The PDK used here is IHP SG13G2 with a modified .lib file: the timing, capacitance and power values were changed, while the .lef, .gds and wire RC files are unchanged. All results below are for the modified .lib, and differ from what the original PDK gives.

## src/rtl/calc_pkg.sv

```systemverilog
// ============================================================================
// calc_pkg: opcodes, key-code constants and parser states for the calculator.
// Rev 1.0 - initial release
// ============================================================================
`default_nettype none

package calc_pkg;

    typedef enum logic [2:0] {
        PUSH = 3'd0,
        ADD  = 3'd1,
        SUB  = 3'd2,
        MUL  = 3'd3,
        DROP = 3'd4,
        CLR  = 3'd5
    } opcode_e;

    localparam logic [3:0] KEY_ADD   = 4'hA;
    localparam logic [3:0] KEY_SUB   = 4'hB;
    localparam logic [3:0] KEY_MUL   = 4'hC;
    localparam logic [3:0] KEY_ENTER = 4'hD;
    localparam logic [3:0] KEY_CLEAR = 4'hE;
    localparam logic [3:0] KEY_DROP  = 4'hF;

    typedef enum logic [1:0] {
        ST_IDLE      = 2'd0,
        ST_PUSH_PEND = 2'd1,
        ST_OP_PEND   = 2'd2
    } state_e;

    // Function keys map onto opcodes; anything unrecognised falls to CLR (key E).
    function automatic opcode_e key_to_op(input logic [3:0] k);
        case (k)
            KEY_ADD:  return ADD;
            KEY_SUB:  return SUB;
            KEY_MUL:  return MUL;
            KEY_DROP: return DROP;
            default:  return CLR;
        endcase
    endfunction

endpackage

`default_nettype wire

```

## src/rtl/decimal_accumulator.sv

```systemverilog
// ============================================================================
// decimal_accumulator: combinational acc*10+digit with overflow detection.
// Rev 1.0 - initial release
// ============================================================================
`default_nettype none

module decimal_accumulator #(
    parameter int WIDTH = 16
) (
    input  logic [WIDTH-1:0] i_acc,
    input  logic [3:0]       i_digit,
    output logic [WIDTH-1:0] o_sum,
    output logic             o_ovf
);

    localparam int c_WW = WIDTH + 4;

    logic [c_WW-1:0] w_ext;
    logic [c_WW-1:0] w_wide;

    // Four guard bits hold 10*(2^WIDTH-1)+9 without wrapping.
    assign w_ext  = {4'b0000, i_acc};
    assign w_wide = (w_ext << 3) + (w_ext << 1) + {{WIDTH{1'b0}}, i_digit};
    assign o_sum  = w_wide[WIDTH-1:0];
    assign o_ovf  = |w_wide[c_WW-1:WIDTH];

endmodule

`default_nettype wire

```

## src/rtl/key_token_parser.sv

```systemverilog
// ============================================================================
// key_token_parser: turns keypad tokens into PUSH/operator commands (valid/ready).
// Optional: define PARSER_ECHO_EN to expose entry_value/entry_active outputs.
// Rev 1.0 - initial release
// ============================================================================
`default_nettype none

module key_token_parser
    import calc_pkg::*;
#(
    parameter int WIDTH = 16
) (
    input  logic             clk,
    input  logic             rst,
    input  logic [3:0]       key_code,
    input  logic             key_valid,
    output logic             cmd_valid,
    input  logic             cmd_ready,
    output logic [2:0]       cmd_op,
    output logic [WIDTH-1:0] cmd_data,
    output logic             entry_ovf,
    output logic             key_drop
`ifdef PARSER_ECHO_EN
    ,
    output logic [WIDTH-1:0] entry_value,
    output logic [0:0]       entry_active
`endif
);

    state_e           r_state, w_state_nxt;
    logic [WIDTH-1:0] r_acc, w_acc_nxt;
    logic             r_entry_active, w_active_nxt;
    logic             r_key_prev;
    logic             r_has_op, w_has_op_nxt;
    opcode_e          r_lat_op, w_lat_op_nxt;
    logic             r_cmd_valid, w_cmd_valid_nxt;
    opcode_e          r_cmd_op, w_cmd_op_nxt;
    logic [WIDTH-1:0] r_cmd_data, w_cmd_data_nxt;
    logic             r_entry_ovf, w_ovf_nxt;
    logic             r_key_drop, w_drop_nxt;

    logic             w_event, w_hs, w_is_digit, w_is_oper;
    logic [WIDTH-1:0] w_sum;
    logic             w_digit_ovf;

    assign w_event    = key_valid & ~r_key_prev;
    assign w_hs       = r_cmd_valid & cmd_ready;
    assign w_is_digit = (key_code <= 4'd9);
    assign w_is_oper  = (key_code == KEY_ADD) || (key_code == KEY_SUB) ||
                        (key_code == KEY_MUL) || (key_code == KEY_DROP);

    decimal_accumulator #(.WIDTH(WIDTH)) u_acc (
        .i_acc   (r_acc),
        .i_digit (key_code),
        .o_sum   (w_sum),
        .o_ovf   (w_digit_ovf)
    );

    always_ff @(posedge clk) begin
        if (rst) r_state <= ST_IDLE;
        else     r_state <= w_state_nxt;
    end

    always_comb begin
        w_state_nxt = r_state;
        case (r_state)
            ST_IDLE: begin
                if (w_event) begin
                    if (w_is_oper)
                        w_state_nxt = r_entry_active ? ST_PUSH_PEND : ST_OP_PEND;
                    else if (key_code == KEY_ENTER && r_entry_active)
                        w_state_nxt = ST_PUSH_PEND;
                    else if (key_code == KEY_CLEAR && !r_entry_active)
                        w_state_nxt = ST_OP_PEND;
                end
            end
            ST_PUSH_PEND: if (w_hs) w_state_nxt = r_has_op ? ST_OP_PEND : ST_IDLE;
            ST_OP_PEND:   if (w_hs) w_state_nxt = ST_IDLE;
            default:      w_state_nxt = ST_IDLE;
        endcase
    end

    always_comb begin
        w_acc_nxt       = r_acc;
        w_active_nxt    = r_entry_active;
        w_has_op_nxt    = r_has_op;
        w_lat_op_nxt    = r_lat_op;
        w_cmd_valid_nxt = r_cmd_valid;
        w_cmd_op_nxt    = r_cmd_op;
        w_cmd_data_nxt  = r_cmd_data;
        w_ovf_nxt       = 1'b0;
        w_drop_nxt      = 1'b0;
        case (r_state)
            ST_IDLE: begin
                if (w_event) begin
                    if (w_is_digit) begin
                        if (w_digit_ovf) begin
                            w_ovf_nxt = 1'b1;
                        end else begin
                            w_acc_nxt    = w_sum;
                            w_active_nxt = 1'b1;
                        end
                    end else if (w_is_oper || key_code == KEY_ENTER) begin
                        if (r_entry_active) begin
                            w_cmd_valid_nxt = 1'b1;
                            w_cmd_op_nxt    = PUSH;
                            w_cmd_data_nxt  = r_acc;
                            w_has_op_nxt    = w_is_oper;
                            w_lat_op_nxt    = key_to_op(key_code);
                        end else if (w_is_oper) begin
                            w_cmd_valid_nxt = 1'b1;
                            w_cmd_op_nxt    = key_to_op(key_code);
                            w_cmd_data_nxt  = '0;
                        end
                    end else begin
                        if (r_entry_active) begin
                            w_acc_nxt    = '0;
                            w_active_nxt = 1'b0;
                        end else begin
                            w_cmd_valid_nxt = 1'b1;
                            w_cmd_op_nxt    = CLR;
                            w_cmd_data_nxt  = '0;
                        end
                    end
                end
            end
            ST_PUSH_PEND: begin
                w_drop_nxt = w_event;
                if (w_hs) begin
                    w_acc_nxt    = '0;
                    w_active_nxt = 1'b0;
                    w_has_op_nxt = 1'b0;
                    // Latched operator follows the PUSH with no idle bubble.
                    if (r_has_op) begin
                        w_cmd_op_nxt   = r_lat_op;
                        w_cmd_data_nxt = '0;
                    end else begin
                        w_cmd_valid_nxt = 1'b0;
                    end
                end
            end
            ST_OP_PEND: begin
                w_drop_nxt = w_event;
                if (w_hs) w_cmd_valid_nxt = 1'b0;
            end
            default: w_cmd_valid_nxt = 1'b0;
        endcase
    end

    always_ff @(posedge clk) begin
        if (rst) begin
            r_acc          <= '0;
            r_entry_active <= 1'b0;
            r_key_prev     <= 1'b1;
            r_has_op       <= 1'b0;
            r_lat_op       <= PUSH;
            r_cmd_valid    <= 1'b0;
            r_cmd_op       <= PUSH;
            r_cmd_data     <= '0;
            r_entry_ovf    <= 1'b0;
            r_key_drop     <= 1'b0;
        end else begin
            r_acc          <= w_acc_nxt;
            r_entry_active <= w_active_nxt;
            r_key_prev     <= key_valid;
            r_has_op       <= w_has_op_nxt;
            r_lat_op       <= w_lat_op_nxt;
            r_cmd_valid    <= w_cmd_valid_nxt;
            r_cmd_op       <= w_cmd_op_nxt;
            r_cmd_data     <= w_cmd_data_nxt;
            r_entry_ovf    <= w_ovf_nxt;
            r_key_drop     <= w_drop_nxt;
        end
    end

    assign cmd_valid = r_cmd_valid;
    assign cmd_op    = r_cmd_op;
    assign cmd_data  = r_cmd_data;
    assign entry_ovf = r_entry_ovf;
    assign key_drop  = r_key_drop;

`ifdef PARSER_ECHO_EN
    assign entry_value  = r_acc;
    assign entry_active = r_entry_active;
`endif

endmodule

`default_nettype wire

```

## config.mk

```make
export PLATFORM = ihp-sg13g2
export DESIGN_NAME = key_token_parser
export DESIGN_NICKNAME = d
export VERILOG_FILES = /design/src/rtl/calc_pkg.sv /design/src/rtl/decimal_accumulator.sv /design/src/rtl/key_token_parser.sv
export SDC_FILE = /design/constraint.sdc
export NUM_CORES = 1
export LEC_CHECK = 0
export ABC_AREA = 1
export CAP_MARGIN = 20
export CORE_MARGIN = 24
export CORE_UTILIZATION = 50
export DETAILED_ROUTE_END_ITERATION = 16
export DONT_BUFFER_PORTS = 1
export GPL_ROUTABILITY_DRIVEN = 0
export LIB_FILES = /design/modified/sg13g2_stdcell_typ_1p20V_25C.lib
export PLACE_DENSITY = 0.66
export SETUP_SLACK_MARGIN = 0.5
export SYNTH_ARGS = -nofsm -noshare
export SYNTH_HDL_FRONTEND = slang
export SYNTH_HIERARCHICAL = 1
export SYNTH_SLANG_ARGS = --single-unit
```

## constraint.sdc

```tcl
create_clock -name clk -period 2.35 [get_ports clk]
set_input_delay 0.235 -clock clk [delete_from_list [all_inputs] [get_ports clk]]
set_output_delay 0.235 -clock clk [all_outputs]
set_load 0.01 [all_outputs]
```

## ihp-sg13g2_excerpts/config.mk

```make
# Excerpt of ihp-sg13g2/config.mk
# The design's config.mk overrides what is set with ?=.
export DONT_USE_CELLS += \
sg13g2_lgcp_1 \
sg13g2_sighold \
sg13g2_slgcp_1 \
sg13g2_dfrbp_2
export CORE_MARGIN ?= 17.5
export PLACE_DENSITY ?= 0.65
export MIN_ROUTING_LAYER    ?= Metal2
export MAX_ROUTING_LAYER    ?= Metal5
```

## ihp-sg13g2_excerpts/tech.lef

```lef
# Excerpt of ihp-sg13g2/lef/sg13g2_tech.lef
LAYER Metal1
  TYPE ROUTING ;
  DIRECTION HORIZONTAL ;
  PITCH 0.42 ;
  WIDTH 0.16 ;
END Metal1
LAYER Metal2
  TYPE ROUTING ;
  DIRECTION VERTICAL ;
  PITCH 0.48 ;
  WIDTH 0.20 ;
END Metal2
LAYER Metal3
  TYPE ROUTING ;
  DIRECTION HORIZONTAL ;
  PITCH 0.42 ;
  WIDTH 0.20 ;
END Metal3
LAYER Metal4
  TYPE ROUTING ;
  DIRECTION VERTICAL ;
  PITCH 0.48 ;
  WIDTH 0.20 ;
END Metal4
LAYER Metal5
  TYPE ROUTING ;
  DIRECTION HORIZONTAL ;
  PITCH 0.42 ;
  WIDTH 0.20 ;
END Metal5
# Excerpt of ihp-sg13g2/lef/sg13g2_stdcell.lef
SITE CoreSite
  CLASS CORE ;
  SIZE 0.48 BY 3.78 ;
END CoreSite
```

## ihp-sg13g2_excerpts/setRC.tcl

```tcl
# Excerpt of ihp-sg13g2/setRC.tcl
# kohm/um and pF/um, for estimates until the routed wires are extracted.
set_layer_rc -layer Metal2 -resistance 2.53519E-03 -capacitance 1.69121E-04
set_layer_rc -layer Metal3 -resistance 1.54329E-03 -capacitance 1.82832E-04
set_layer_rc -layer Metal4 -resistance 6.31424E-04 -capacitance 1.66454E-04
set_layer_rc -layer Metal5 -resistance 6.84051E-04 -capacitance 8.57431E-05
set_wire_rc -signal -resistance 2.07259E-03 -capacitance 1.73072E-04
set_wire_rc -clock -resistance 2.48603E-03 -capacitance 1.44812E-04
```

## ihp-sg13g2_excerpts/modified/cells.lib

```liberty
/* modified .lib: these are not the original PDK's values */
/* An excerpt, not the whole library; the values are the modified ones that the flow read. It holds,
   for a selection of cell families, the type with the most total area after synthesis. It also
   covers part of the worst setup path after synthesis. Some of that path's arcs have their delay
   table, with only the index points near the path's slews and loads. Further tables are examples,
   with their first few index points only. Everything else is left out. */
/* /design/modified/sg13g2_stdcell_typ_1p20V_25C.lib (modified) */
library (sg13g2_stdcell_typ_1p20V_25C) {
  delay_model : table_lookup;
  capacitive_load_unit (1,pf);
  leakage_power_unit : "1pW";
  time_unit : "1ns";
  voltage_unit : "1V";
  nom_voltage : 1.2;
  power_lut_template (POWER_7x7ds1) {
    variable_1 : input_transition_time;
    variable_2 : total_output_net_capacitance;
  }
  lu_table_template (TIMING_DELAY_7x7ds1) {
    variable_1 : input_net_transition;
    variable_2 : total_output_net_capacitance;
  }
  power_lut_template (passive_POWER_7x1ds1) {
    variable_1 : input_transition_time;
  }
  cell (sg13g2_a21oi_1) {
    area : 9.072;
    cell_leakage_power : 168.281;
    pin (Y) {
      direction : "output";
      function : "!((A1*A2)+B1)";
      timing () {
        related_pin : "A1";
        timing_sense : negative_unate;
        timing_type : combinational;
        cell_rise (TIMING_DELAY_7x7ds1) {
          index_1 ("0.0186, 0.0966, 0.174");
          index_2 ("0.001, 0.0234");
          values ( \
            "0.0455029, 0.173342", \
            "0.0704684, 0.204827", \
            "0.0841345, 0.231298" \
          );
        }
      }
    }
    pin (A1) {
      direction : "input";
      capacitance : 0.00403865;
    }
    pin (A2) {
      direction : "input";
      capacitance : 0.00408632;
    }
    pin (B1) {
      direction : "input";
      capacitance : 0.00385691;
    }
  }
  cell (sg13g2_and2_1) {
    area : 9.072;
    cell_leakage_power : 191.278;
    pin (X) {
      direction : "output";
      function : "(A*B)";
      timing () {
        related_pin : "A";
        timing_sense : positive_unate;
        timing_type : combinational;
        cell_rise (TIMING_DELAY_7x7ds1) {
          index_1 ("0.0186, 0.0966, 0.174");
          index_2 ("0.001, 0.0234");
          values ( \
            "0.0583418, 0.118872", \
            "0.0866687, 0.148056", \
            "0.105258, 0.167372" \
          );
        }
      }
    }
    pin (A) {
      direction : "input";
      capacitance : 0.00353416;
    }
    pin (B) {
      direction : "input";
      capacitance : 0.00352521;
    }
  }
  cell (sg13g2_buf_1) {
    area : 7.2576;
    cell_leakage_power : 196.364;
    pin (X) {
      direction : "output";
      function : "A";
    }
    pin (A) {
      direction : "input";
      capacitance : 0.00258026;
    }
  }
  cell (sg13g2_buf_8) {
    area : 23.5872;
    pin (X) {
      direction : "output";
      function : "A";
      timing () {
        related_pin : "A";
        timing_sense : positive_unate;
        timing_type : combinational;
        cell_rise (TIMING_DELAY_7x7ds1) {
          index_1 ("0.0186, 0.0966, 0.174, 0.3294");
          index_2 ("0.001, 0.1872, 0.312");
          values ( \
            "0.039668, 0.0913848, 0.12253", \
            "0.0665117, 0.119063, 0.150103", \
            "0.083976, 0.137922, 0.168895", \
            "0.109229, 0.166344, 0.197066" \
          );
        }
      }
    }
    pin (A) {
      direction : "input";
      capacitance : 0.00976499;
    }
  }
  cell (sg13g2_dfrbpq_1) {
    area : 48.9888;
    cell_leakage_power : 684.091;
    pin (Q) {
      direction : "output";
      function : "IQ";
      timing () {
        related_pin : "CLK";
        timing_sense : non_unate;
        timing_type : rising_edge;
        cell_rise (TIMING_DELAY_7x7ds1) {
          index_1 ("0.0186, 0.0966, 0.174");
          index_2 ("0.001, 0.0234, 0.039");
          values ( \
            "0.0937872, 0.132934, 0.158923", \
            "0.11633, 0.155821, 0.18188", \
            "0.131731, 0.17115, 0.197203" \
          );
        }
      }
    }
    pin (CLK) {
      direction : "input";
      capacitance : 0.00354519;
      internal_power () {
        rise_power (passive_POWER_7x1ds1) {
          index_1 ("0.0186, 0.0966, 0.174");
          values ( \
            "0.0132562, 0.0127926, 0.0128243" \
          );
        }
      }
    }
    pin (D) {
      direction : "input";
      capacitance : 0.00181711;
    }
    pin (RESET_B) {
      direction : "input";
      capacitance : 0.00651092;
    }
    ff (IQ,IQN) {
      clear : "RESET_B'";
      clocked_on : "CLK";
      next_state : "D";
    }
  }
  cell (sg13g2_inv_1) {
    area : 5.4432;
    cell_leakage_power : 65.5233;
    pin (Y) {
      direction : "output";
      function : "!(A)";
      timing () {
        related_pin : "A";
        timing_sense : negative_unate;
        timing_type : combinational;
        cell_rise (TIMING_DELAY_7x7ds1) {
          index_1 ("0.0186, 0.0966, 0.174");
          index_2 ("0.001, 0.0234");
          values ( \
            "0.0187139, 0.0772562", \
            "0.0362484, 0.115915", \
            "0.045008, 0.146537" \
          );
        }
      }
    }
    pin (A) {
      direction : "input";
      capacitance : 0.00335492;
    }
  }
  cell (sg13g2_nand2_1) {
    area : 7.2576;
    cell_leakage_power : 84.4954;
    pin (Y) {
      direction : "output";
      function : "!(A*B)";
      internal_power () {
        related_pin : "B";
        rise_power (POWER_7x7ds1) {
          index_1 ("0.0186, 0.0966");
          index_2 ("0.001, 0.0234, 0.039");
          values ( \
            "0.00187979, 0.00202197, 0.00199818", \
            "0.00173278, 0.00189078, 0.00189579" \
          );
        }
      }
    }
    pin (A) {
      direction : "input";
      capacitance : 0.00314566;
    }
    pin (B) {
      direction : "input";
      capacitance : 0.00324615;
    }
  }
  cell (sg13g2_nand3_1) {
    area : 9.072;
    pin (Y) {
      direction : "output";
      function : "!(A*B*C)";
      timing () {
        related_pin : "B";
        timing_sense : negative_unate;
        timing_type : combinational;
        cell_rise (TIMING_DELAY_7x7ds1) {
          index_1 ("0.0186, 0.0966, 0.174");
          index_2 ("0.001, 0.0234, 0.039");
          values ( \
            "0.0194946, 0.0614429, 0.0900385", \
            "0.037651, 0.0900392, 0.119407", \
            "0.047606, 0.113127, 0.145573" \
          );
        }
      }
    }
    pin (A) {
      direction : "input";
      capacitance : 0.00313895;
    }
    pin (B) {
      direction : "input";
      capacitance : 0.00328034;
    }
    pin (C) {
      direction : "input";
      capacitance : 0.0032473;
    }
  }
  cell (sg13g2_nor2_1) {
    area : 7.2576;
    cell_leakage_power : 71.3142;
    pin (Y) {
      direction : "output";
      function : "!(A+B)";
      timing () {
        related_pin : "B";
        timing_sense : negative_unate;
        timing_type : combinational;
        cell_rise (TIMING_DELAY_7x7ds1) {
          index_1 ("0.0186, 0.0966, 0.174");
          index_2 ("0.001, 0.0234");
          values ( \
            "0.0212662, 0.10073", \
            "0.034991, 0.121913", \
            "0.0424045, 0.141869" \
          );
        }
      }
      internal_power () {
        related_pin : "B";
        rise_power (POWER_7x7ds1) {
          index_1 ("0.0186, 0.0966");
          index_2 ("0.001, 0.0234, 0.039");
          values ( \
            "0.00261938, 0.0031093, 0.00311224", \
            "0.00252156, 0.00281228, 0.00285393" \
          );
        }
      }
    }
    pin (A) {
      direction : "input";
      capacitance : 0.00328393;
    }
    pin (B) {
      direction : "input";
      capacitance : 0.00315258;
    }
  }
  cell (sg13g2_o21ai_1) {
    area : 9.072;
    cell_leakage_power : 110.177;
    pin (Y) {
      direction : "output";
      function : "!((A1+A2)*B1)";
      timing () {
        related_pin : "A1";
        timing_sense : negative_unate;
        timing_type : combinational;
        cell_rise (TIMING_DELAY_7x7ds1) {
          index_1 ("0.0186, 0.0966, 0.174");
          index_2 ("0.001, 0.0234, 0.039");
          values ( \
            "0.0427786, 0.143121, 0.21183", \
            "0.0610229, 0.16386, 0.23275", \
            "0.0728858, 0.18161, 0.250751" \
          );
        }
      }
    }
    pin (A1) {
      direction : "input";
      capacitance : 0.0043493;
    }
    pin (A2) {
      direction : "input";
      capacitance : 0.00430937;
    }
    pin (B1) {
      direction : "input";
      capacitance : 0.00414042;
    }
  }
  cell (sg13g2_tiehi) {
    area : 7.2576;
    cell_leakage_power : 96.3897;
    pin (L_HI) {
      direction : "output";
      function : "1";
    }
  }
  cell (sg13g2_xnor2_1) {
    area : 14.5152;
    cell_leakage_power : 206.453;
    pin (Y) {
      direction : "output";
      function : "!(A^B)";
      timing () {
        related_pin : "A";
        timing_sense : non_unate;
        timing_type : combinational;
        cell_rise (TIMING_DELAY_7x7ds1) {
          index_1 ("0.0186, 0.0966, 0.174");
          index_2 ("0.001, 0.0234, 0.039");
          values ( \
            "0.0435169, 0.149132, 0.221078", \
            "0.0655502, 0.174866, 0.247103", \
            "0.0792378, 0.197094, 0.269954" \
          );
        }
      }
    }
    pin (A) {
      direction : "input";
      capacitance : 0.00708346;
    }
    pin (B) {
      direction : "input";
      capacitance : 0.00641127;
    }
  }
}
```

Results with the modified .lib:
## Word level (Yosys, flattened, before mapping)

Index checks and enable logic that the tools add are counted.

- Output and inout bits: 22
- Register bits after elaboration: 46
- Bits of input ports: 8
- Logic and storage cells: 119

- $add $sub $neg: 2
- Equality and inequality tests: 22
- Multiplexer cells: 56
- Magnitude comparators: 1
- Reduce and logical (&&, ||, !) cells: 20
- Bitwise logic cells: 7

Operators by type and width:

| operator | count |
|---|---|
| $mux W16 | 14 |
| $pmux W16 S2 | 2 |
| $eq A4 B4 Y1 const B | 6 |
| $mux W3 | 8 |
| $add A19 B17 Y20 | 1 |
| $add A20 B4 Y20 | 1 |
| $mux W1 | 18 |
| $mux W2 | 8 |
| $ne A2 B2 Y1 const B | 8 |
| $reduce_and A7 Y1 | 2 |
| $ne A3 B3 Y1 const B | 4 |
| $pmux W3 S4 | 1 |
| $reduce_and A6 Y1 | 2 |
| $reduce_and A5 Y1 | 2 |
| $ne A4 B4 Y1 const B | 2 |
| $reduce_or A4 Y1 | 2 |
| $pmux W2 S3 | 1 |
| $pmux W3 S2 | 1 |
| $not A1 Y1 | 5 |
| $le A4 B4 Y1 const B | 1 |
| $logic_or A1 B1 Y1 | 4 |
| $pmux W1 S2 | 2 |
| $reduce_and A4 Y1 | 1 |
| $reduce_or A2 Y1 | 2 |
| other kinds (8) | 10 |

## Longest topological paths before layout

- Depth in word-level cells: 10
- Mapped depth: 31
- Depth with buffers taken out: 30

## Modules after synthesis

The synthesis kept the hierarchy.

By module, submodules not included:

| module | instances | cells an instance | seq. area each (µm²) | area each (µm²) |
|---|---|---|---|---|
| key_token_parser | 1 | 363 | 2253.5 | 4810.0 |
| decimal_accumulator | 1 | 196 | 0.0 | 1856.1 |

## Least setup slack after synthesis

Ideal clock, no wire load.

- Path kind: input to register
- Start: input port key_code[2]
- End: register r_acc[0]
- Required time: 2279 ps
- Stages: 26
- Data arrival time: 1325 ps
- Buffers on the path: 1
- Setup slack: 955 ps
- Library setup time: 71 ps
- Path through: nor2b_2 nor2_1 nand2b_2 o21ai_1 nand2_2 nor2b_2 nor2b_2 nor3_2 nor2b_2 nor2b_2 nor2b_2 nor3_2 nor2b_2 nor2b_2 nor2b_2 nor3_2 nor3_1 nor2_1 nand3_1 nand3_1 nand2b_2 nor3_2 buf_8 nor2b_1 nor2_1 nor2_1

- Elaborated cells between the ends (all ways): 19
- Classes of those cells: 1 x add/sub; 1 x order compare; 8 x eq/ne; 3 x mux; 6 x reduce/logical

RTL lines:

| item | RTL line | source |
|---|---|---|
| start: declaration | key_token_parser.sv:15 | `input logic [3:0] key_code,` |
| $add A20 B4 Y20 | decimal_accumulator.sv:23 | `assign w_wide = (w_ext << 3) + (w_ext << 1) + {{WIDTH{1'b0}}, i_digit};` |
| $reduce_or A4 Y1 | decimal_accumulator.sv:25 | `assign o_ovf = \|w_wide[c_WW-1:WIDTH];` |
| via w_digit_ovf | key_token_parser.sv:44 | `logic w_digit_ovf;` |
| $ne A3 B3 Y1 (no line) | - |  |
| $reduce_and A6 Y1 (no line) | - |  |
| end signal: assignment | key_token_parser.sv:163 | `r_acc <= w_acc_nxt;` |
| end: declaration | key_token_parser.sv:31 | `logic [WIDTH-1:0] r_acc, w_acc_nxt;` |

The timed path passes the listed nets, and every way through them passes these cells. The select of a mux whose other input is x is not followed.
A chain may end at the register's enable or synchronous reset.

## Worst setup path in the final report

- Start: register r_acc[2]
- End: register r_acc[14]

- Elaborated cells between the ends (all ways): 9
- Classes of those cells: 2 x add/sub; 1 x eq/ne; 4 x mux; 2 x reduce/logical

RTL lines:

| item | RTL line |
|---|---|
| $add A19 B17 Y20 | decimal_accumulator.sv:23 |
| $add A20 B4 Y20 | decimal_accumulator.sv:23 |
| $reduce_or A4 Y1 | decimal_accumulator.sv:25 |
| via w_digit_ovf | key_token_parser.sv:44 |
| $ne A3 B3 Y1 (no line) | - |
| $reduce_and A6 Y1 (no line) | - |

The timed path passes the listed nets, and every way through them passes these cells. The select of a mux whose other input is x is not followed.

## Cells and area after synthesis, for the excerpt's cell types

Instances and area:

| cell type | count | total area (µm²) |
|---|---|---|
| dfrbpq_1 | 46 | 2253.5 |
| nor2_1 | 164 | 1190.2 |
| nand2_1 | 91 | 660.4 |
| xnor2_1 | 20 | 290.3 |
| nand3_1 | 20 | 181.4 |
| inv_1 | 33 | 179.6 |
| o21ai_1 | 13 | 117.9 |
| a21oi_1 | 7 | 63.5 |
| buf_1 | 8 | 58.1 |
| and2_1 | 5 | 45.4 |
| buf_8 | 1 | 23.6 |
| tiehi | 1 | 7.3 |
| other types (17) | 150 | 1594.9 |
| all cells | 559 | 6666.1 |

## Worst setup path after synthesis, arc by arc

Ideal clock, no wire load.

- Path kind: input to register
- Arrival at the input port: 0.2350 ns

Arcs:

| cell type | arc | transitions | slew at the input (ns) | load capacitance (pF) | arc delay (ns) |
|---|---|---|---|---|---|
| nor2b_2 | B_N -> Y | fall -> fall | 0.0000 | 0.0095 | 0.0434 |
| nor2_1 | B -> Y | fall -> rise | 0.0192 | 0.0127 | 0.0628 |
| nand2b_2 | B -> Y | rise -> fall | 0.0726 | 0.0113 | 0.0449 |
| o21ai_1 | A1 -> Y | fall -> rise | 0.0362 | 0.0128 | 0.0999 |
| nand2_2 | A -> Y | rise -> fall | 0.1029 | 0.0120 | 0.0522 |
| nor2b_2 | A -> Y | fall -> rise | 0.0404 | 0.0063 | 0.0316 |
| nor2b_2 | A -> Y | rise -> fall | 0.0287 | 0.0122 | 0.0223 |
| nor3_2 | C -> Y | fall -> rise | 0.0221 | 0.0063 | 0.0428 |
| nor2b_2 | A -> Y | rise -> fall | 0.0469 | 0.0123 | 0.0260 |
| nor2b_2 | A -> Y | fall -> rise | 0.0224 | 0.0063 | 0.0285 |
| nor2b_2 | A -> Y | rise -> fall | 0.0271 | 0.0122 | 0.0220 |
| nor3_2 | C -> Y | fall -> rise | 0.0224 | 0.0063 | 0.0428 |
| [... 2 more ...] | - | - | - | - | - |
| nor2b_2 | A -> Y | rise -> fall | 0.0271 | 0.0122 | 0.0220 |
| nor3_2 | C -> Y | fall -> rise | 0.0221 | 0.0064 | 0.0432 |
| nor3_1 | C -> Y | rise -> fall | 0.0500 | 0.0033 | 0.0236 |
| nor2_1 | A -> Y | fall -> rise | 0.0217 | 0.0032 | 0.0334 |
| nand3_1 | A -> Y | rise -> fall | 0.0270 | 0.0056 | 0.0494 |
| nand3_1 | B -> Y | fall -> rise | 0.0475 | 0.0062 | 0.0369 |
| nand2b_2 | B -> Y | rise -> fall | 0.0319 | 0.0125 | 0.0380 |
| nor3_2 | B -> Y | fall -> rise | 0.0346 | 0.0294 | 0.1182 |
| buf_8 | A -> X | rise -> rise | 0.1301 | 0.0385 | 0.0848 |
| nor2b_1 | A -> Y | rise -> fall | 0.0265 | 0.0033 | 0.0178 |
| nor2_1 | A -> Y | fall -> rise | 0.0155 | 0.0032 | 0.0324 |
| nor2_1 | B -> Y | rise -> fall | 0.0269 | 0.0018 | 0.0157 |

- Data arrival time: 1.3246 ns
- Required time: 2.2794 ns
- Setup slack: 0.9548 ns

Results with the modified .lib:
==> flow_summary.toml <==
[run_status]
status = "completed"

[setup_path]
critPathLaunch = "r_acc[2]"
crit_type = "reg2reg"
cp.arrival_ps = 1740
slowest_delay_ps = 180
r2r_slack_ps = 710
cp_common_cell = "nand2_2"
cp-endpoint = "r_acc[14]"
critPathBufInv = 2
crit_path_top_delay_cell = "dfrbpq_1"
worst-r2r-cell-count = 27
critPathMaxFanout = 8
r2r_end = "r_acc[14]"
path_delay_family = "simple AND/OR/NAND/NOR gates"
cp-end-kind = "flip-flop"
timing.rr.start = "r_acc[2]"
crit_required_ps = 2450
critPathLaunchType = "flip-flop"
crit_cells = 27

[die]
die_w_um = 163
floorplan.initialDensity_pct = 52.8
nWellTaps = 0
rows = 29
ios = 30
core_area_um2 = 12600
die_y_um = 163
die_area_um2 = 26700

[global_routing]
grt_pass1_wl_um = 19400
grt_max_degree = 28
first_global_vias = 3307
grt.total_usage_pct = 6.22
antenna_found_initial = 0
grt-ovfl-total = 0

[finish]
diodes = 0
drive_above_1_share_pct = 12.7
final_util_pct = 56.3
final_net_count = 624
multiInputGateArea_um2 = 3980
num-fill-cells = 762
syn_to_final_growth_pct = 6.56
seqCellArea_um2 = 2250

[synth]
yosys_warnings = 4
synth_cell_types = 29
ys_seq_elements = 46
synth_compound_area_share_pct = 2.91
synth_comb_area_leader = "simple AND/OR/NAND/NOR gates"
muxShareOfSynthArea_pct = 0
syn_area_um2 = 6670
synth-simple-area-share_pct = 51.5
avgSynthCellArea_um2 = 11.9
netlist_instances = 559
ys_seq_area_share_pct = 33.8
synthXorXnorAreaFrac_pct = 5.23

[clock_network]
cts_setup_buffers = 0
tritoncts = "done"
postCtsHoldBufs = 0
cts_resized = 0
numCtsBuffers = 9
htreeDepth = 3
cts.clk_slew.worst_paths_ps = 40
cts.sinks = 46
clock_latency_ps = 170
cts_buffer_depth = 2
cts-root-buf = "buf_4"

[sta]
max_clock_freq_mhz = 610
drv_fanout = 0
drv_slew = 0
clock_skew_ps = 4.65
final_hold_viol_count = 0
finalSetupViolCount = 0
max-slew-margin-rel_pct = 92.1
layout_setup_ws_ps = 711
rsz0062_at_grt = "no"
fin_crit_sh_pct = 69.7
period_needed_ps = 1640
setup_tns_ps = 0
whs_ps = 102
tightestPinTransition_ps = 199

[drt]
antenna_left = 0
wire_per_inst_um = 18.9
dr.pass1.iters = 4
avgViaCountPerCell = 5.40
drtIter0Drc = 230
drt_drc_violations_left = 0
totalWireLength_um = 11600
vias = 3328

[placement]
hpwl_um = 9400
pre_cts_ws_ps = 679
io_buffers = 0

[hold_path]
hold_path_class = "in2reg"
min_path_cells = 1

[power]
p_leak_nw = 555
vdd_drop_max_uv = 4500
power-per-cell-area_nw_per_um2 = 296

[run]
maxCapViolCount = 0
cells by family after synthesis:
family | after synthesis
AO/OA/AOI/OAI | 21
XOR/XNOR | 24
buffers and inverters | 60
flip-flops | 46
other | 1
AND/OR/NAND/NOR | 407
layer usage:
layer / up-vias / GRT usage, % / wire, um
Metal1: 1824 / - / -
Metal2: 1454 / 15.3 / 5970
Metal3: 50 / 10.1 / 5380
Metal4: 0 / 0 / 267
Metal5: - / 0 / 0
worst register-to-register path, stage delays in order, from the launching register on:
cell,delay (ps)
dfrbpq_1,180
nor2b_2,90
nor2_2,20
nor2b_2,30
nor2_1,30
nand2_1,50
o21ai_1,70
nand2_2,40
nand2_2,40
nand2_2,20
nand2_2,40
nand2_2,20
nand2_2,40
nand2_2,20
nand2_2,40
nand2_2,20
nand2_2,40
a21o_1,120
nor3_1,60
nand3_1,80
nand3_1,40
nand2b_2,40
nor3_2,90
buf_1,110
buf_1,140
nor2b_1,40
nor2_1,40
nor2_1,20
through the flow:
step                      instance area, um2  std cells  total power [mW]
after floorplan                         6990        604              1.67
after global placement                  6960        605              1.72
after detailed placement                6960        605              1.72
after CTS                               7100        616              2.11
after global routing                    7100        616              2.19
final                                   7100        616              2.10
registers in the layout, indices dropped and copies added (netlist names), 2 cells and up:
name / count
r_state: 2
r_lat_op: 3
cmd_op: 3
cmd_data: 16
r_acc: 16
worst min path at each step:
stage                 from           to  slack [ps]
6_report               rst     r_acc[1]         100
5_1_grt                rst  r_lat_op[0]         100
4_1_cts                rst     r_acc[1]         100
3_5_place_dp   r_lat_op[0]  r_lat_op[0]         180
3_3_place_gp   r_lat_op[0]  r_lat_op[0]         170
2_1_floorplan  r_lat_op[0]  r_lat_op[0]         170
synthesized netlist by cell type (all sizes together):
cell | number | area share [%]
nor2 | 179 | 20
inv | 45 | 4.2
buf | 15 | 2.2
nand2 | 104 | 12
tiehi | 1 | 0.11
o21ai | 13 | 1.8
xnor2 | 20 | 4.4
a21o | 1 | 0.19
a21oi | 7 | 0.95
and2 | 6 | 0.84
nor3 | 35 | 5.5
nand2b | 7 | 1.2
nor2b | 53 | 8.1
xor2 | 4 | 0.87
dfrbpq | 46 | 34
nand3 | 20 | 2.7
nor4 | 3 | 0.82
power breakdown:
group / internal (mW) / switching (mW)
combinational: 0.120 / 0.207
sequential: 1.35 / 0.0347
clock: 0.190 / 0.198
placed cells by master, fill, tap and decap left out, drive strengths merged:
cell type and count:
nor4 3, dfrbpq 46, nand2 104, nand3 20
nor2b 53, xor2 4, a21o 1, a21oi 7
buf 25, o21ai 13, tiehi 46, nand2b 7
nor3 35, and2 6, inv 47, nor2 179
xnor2 20
cell type report:
type                       count  share of cell area, %
timing repair buffer          16                   1.63
sequential                    46                   31.7
multi-input combinational    452                   56.0
clock buffer                   9                   1.84
tie                           46                   4.70
clock inverter                 2                  0.153
inverter                      45                   3.96
Power figures use the tool's default switching activity.
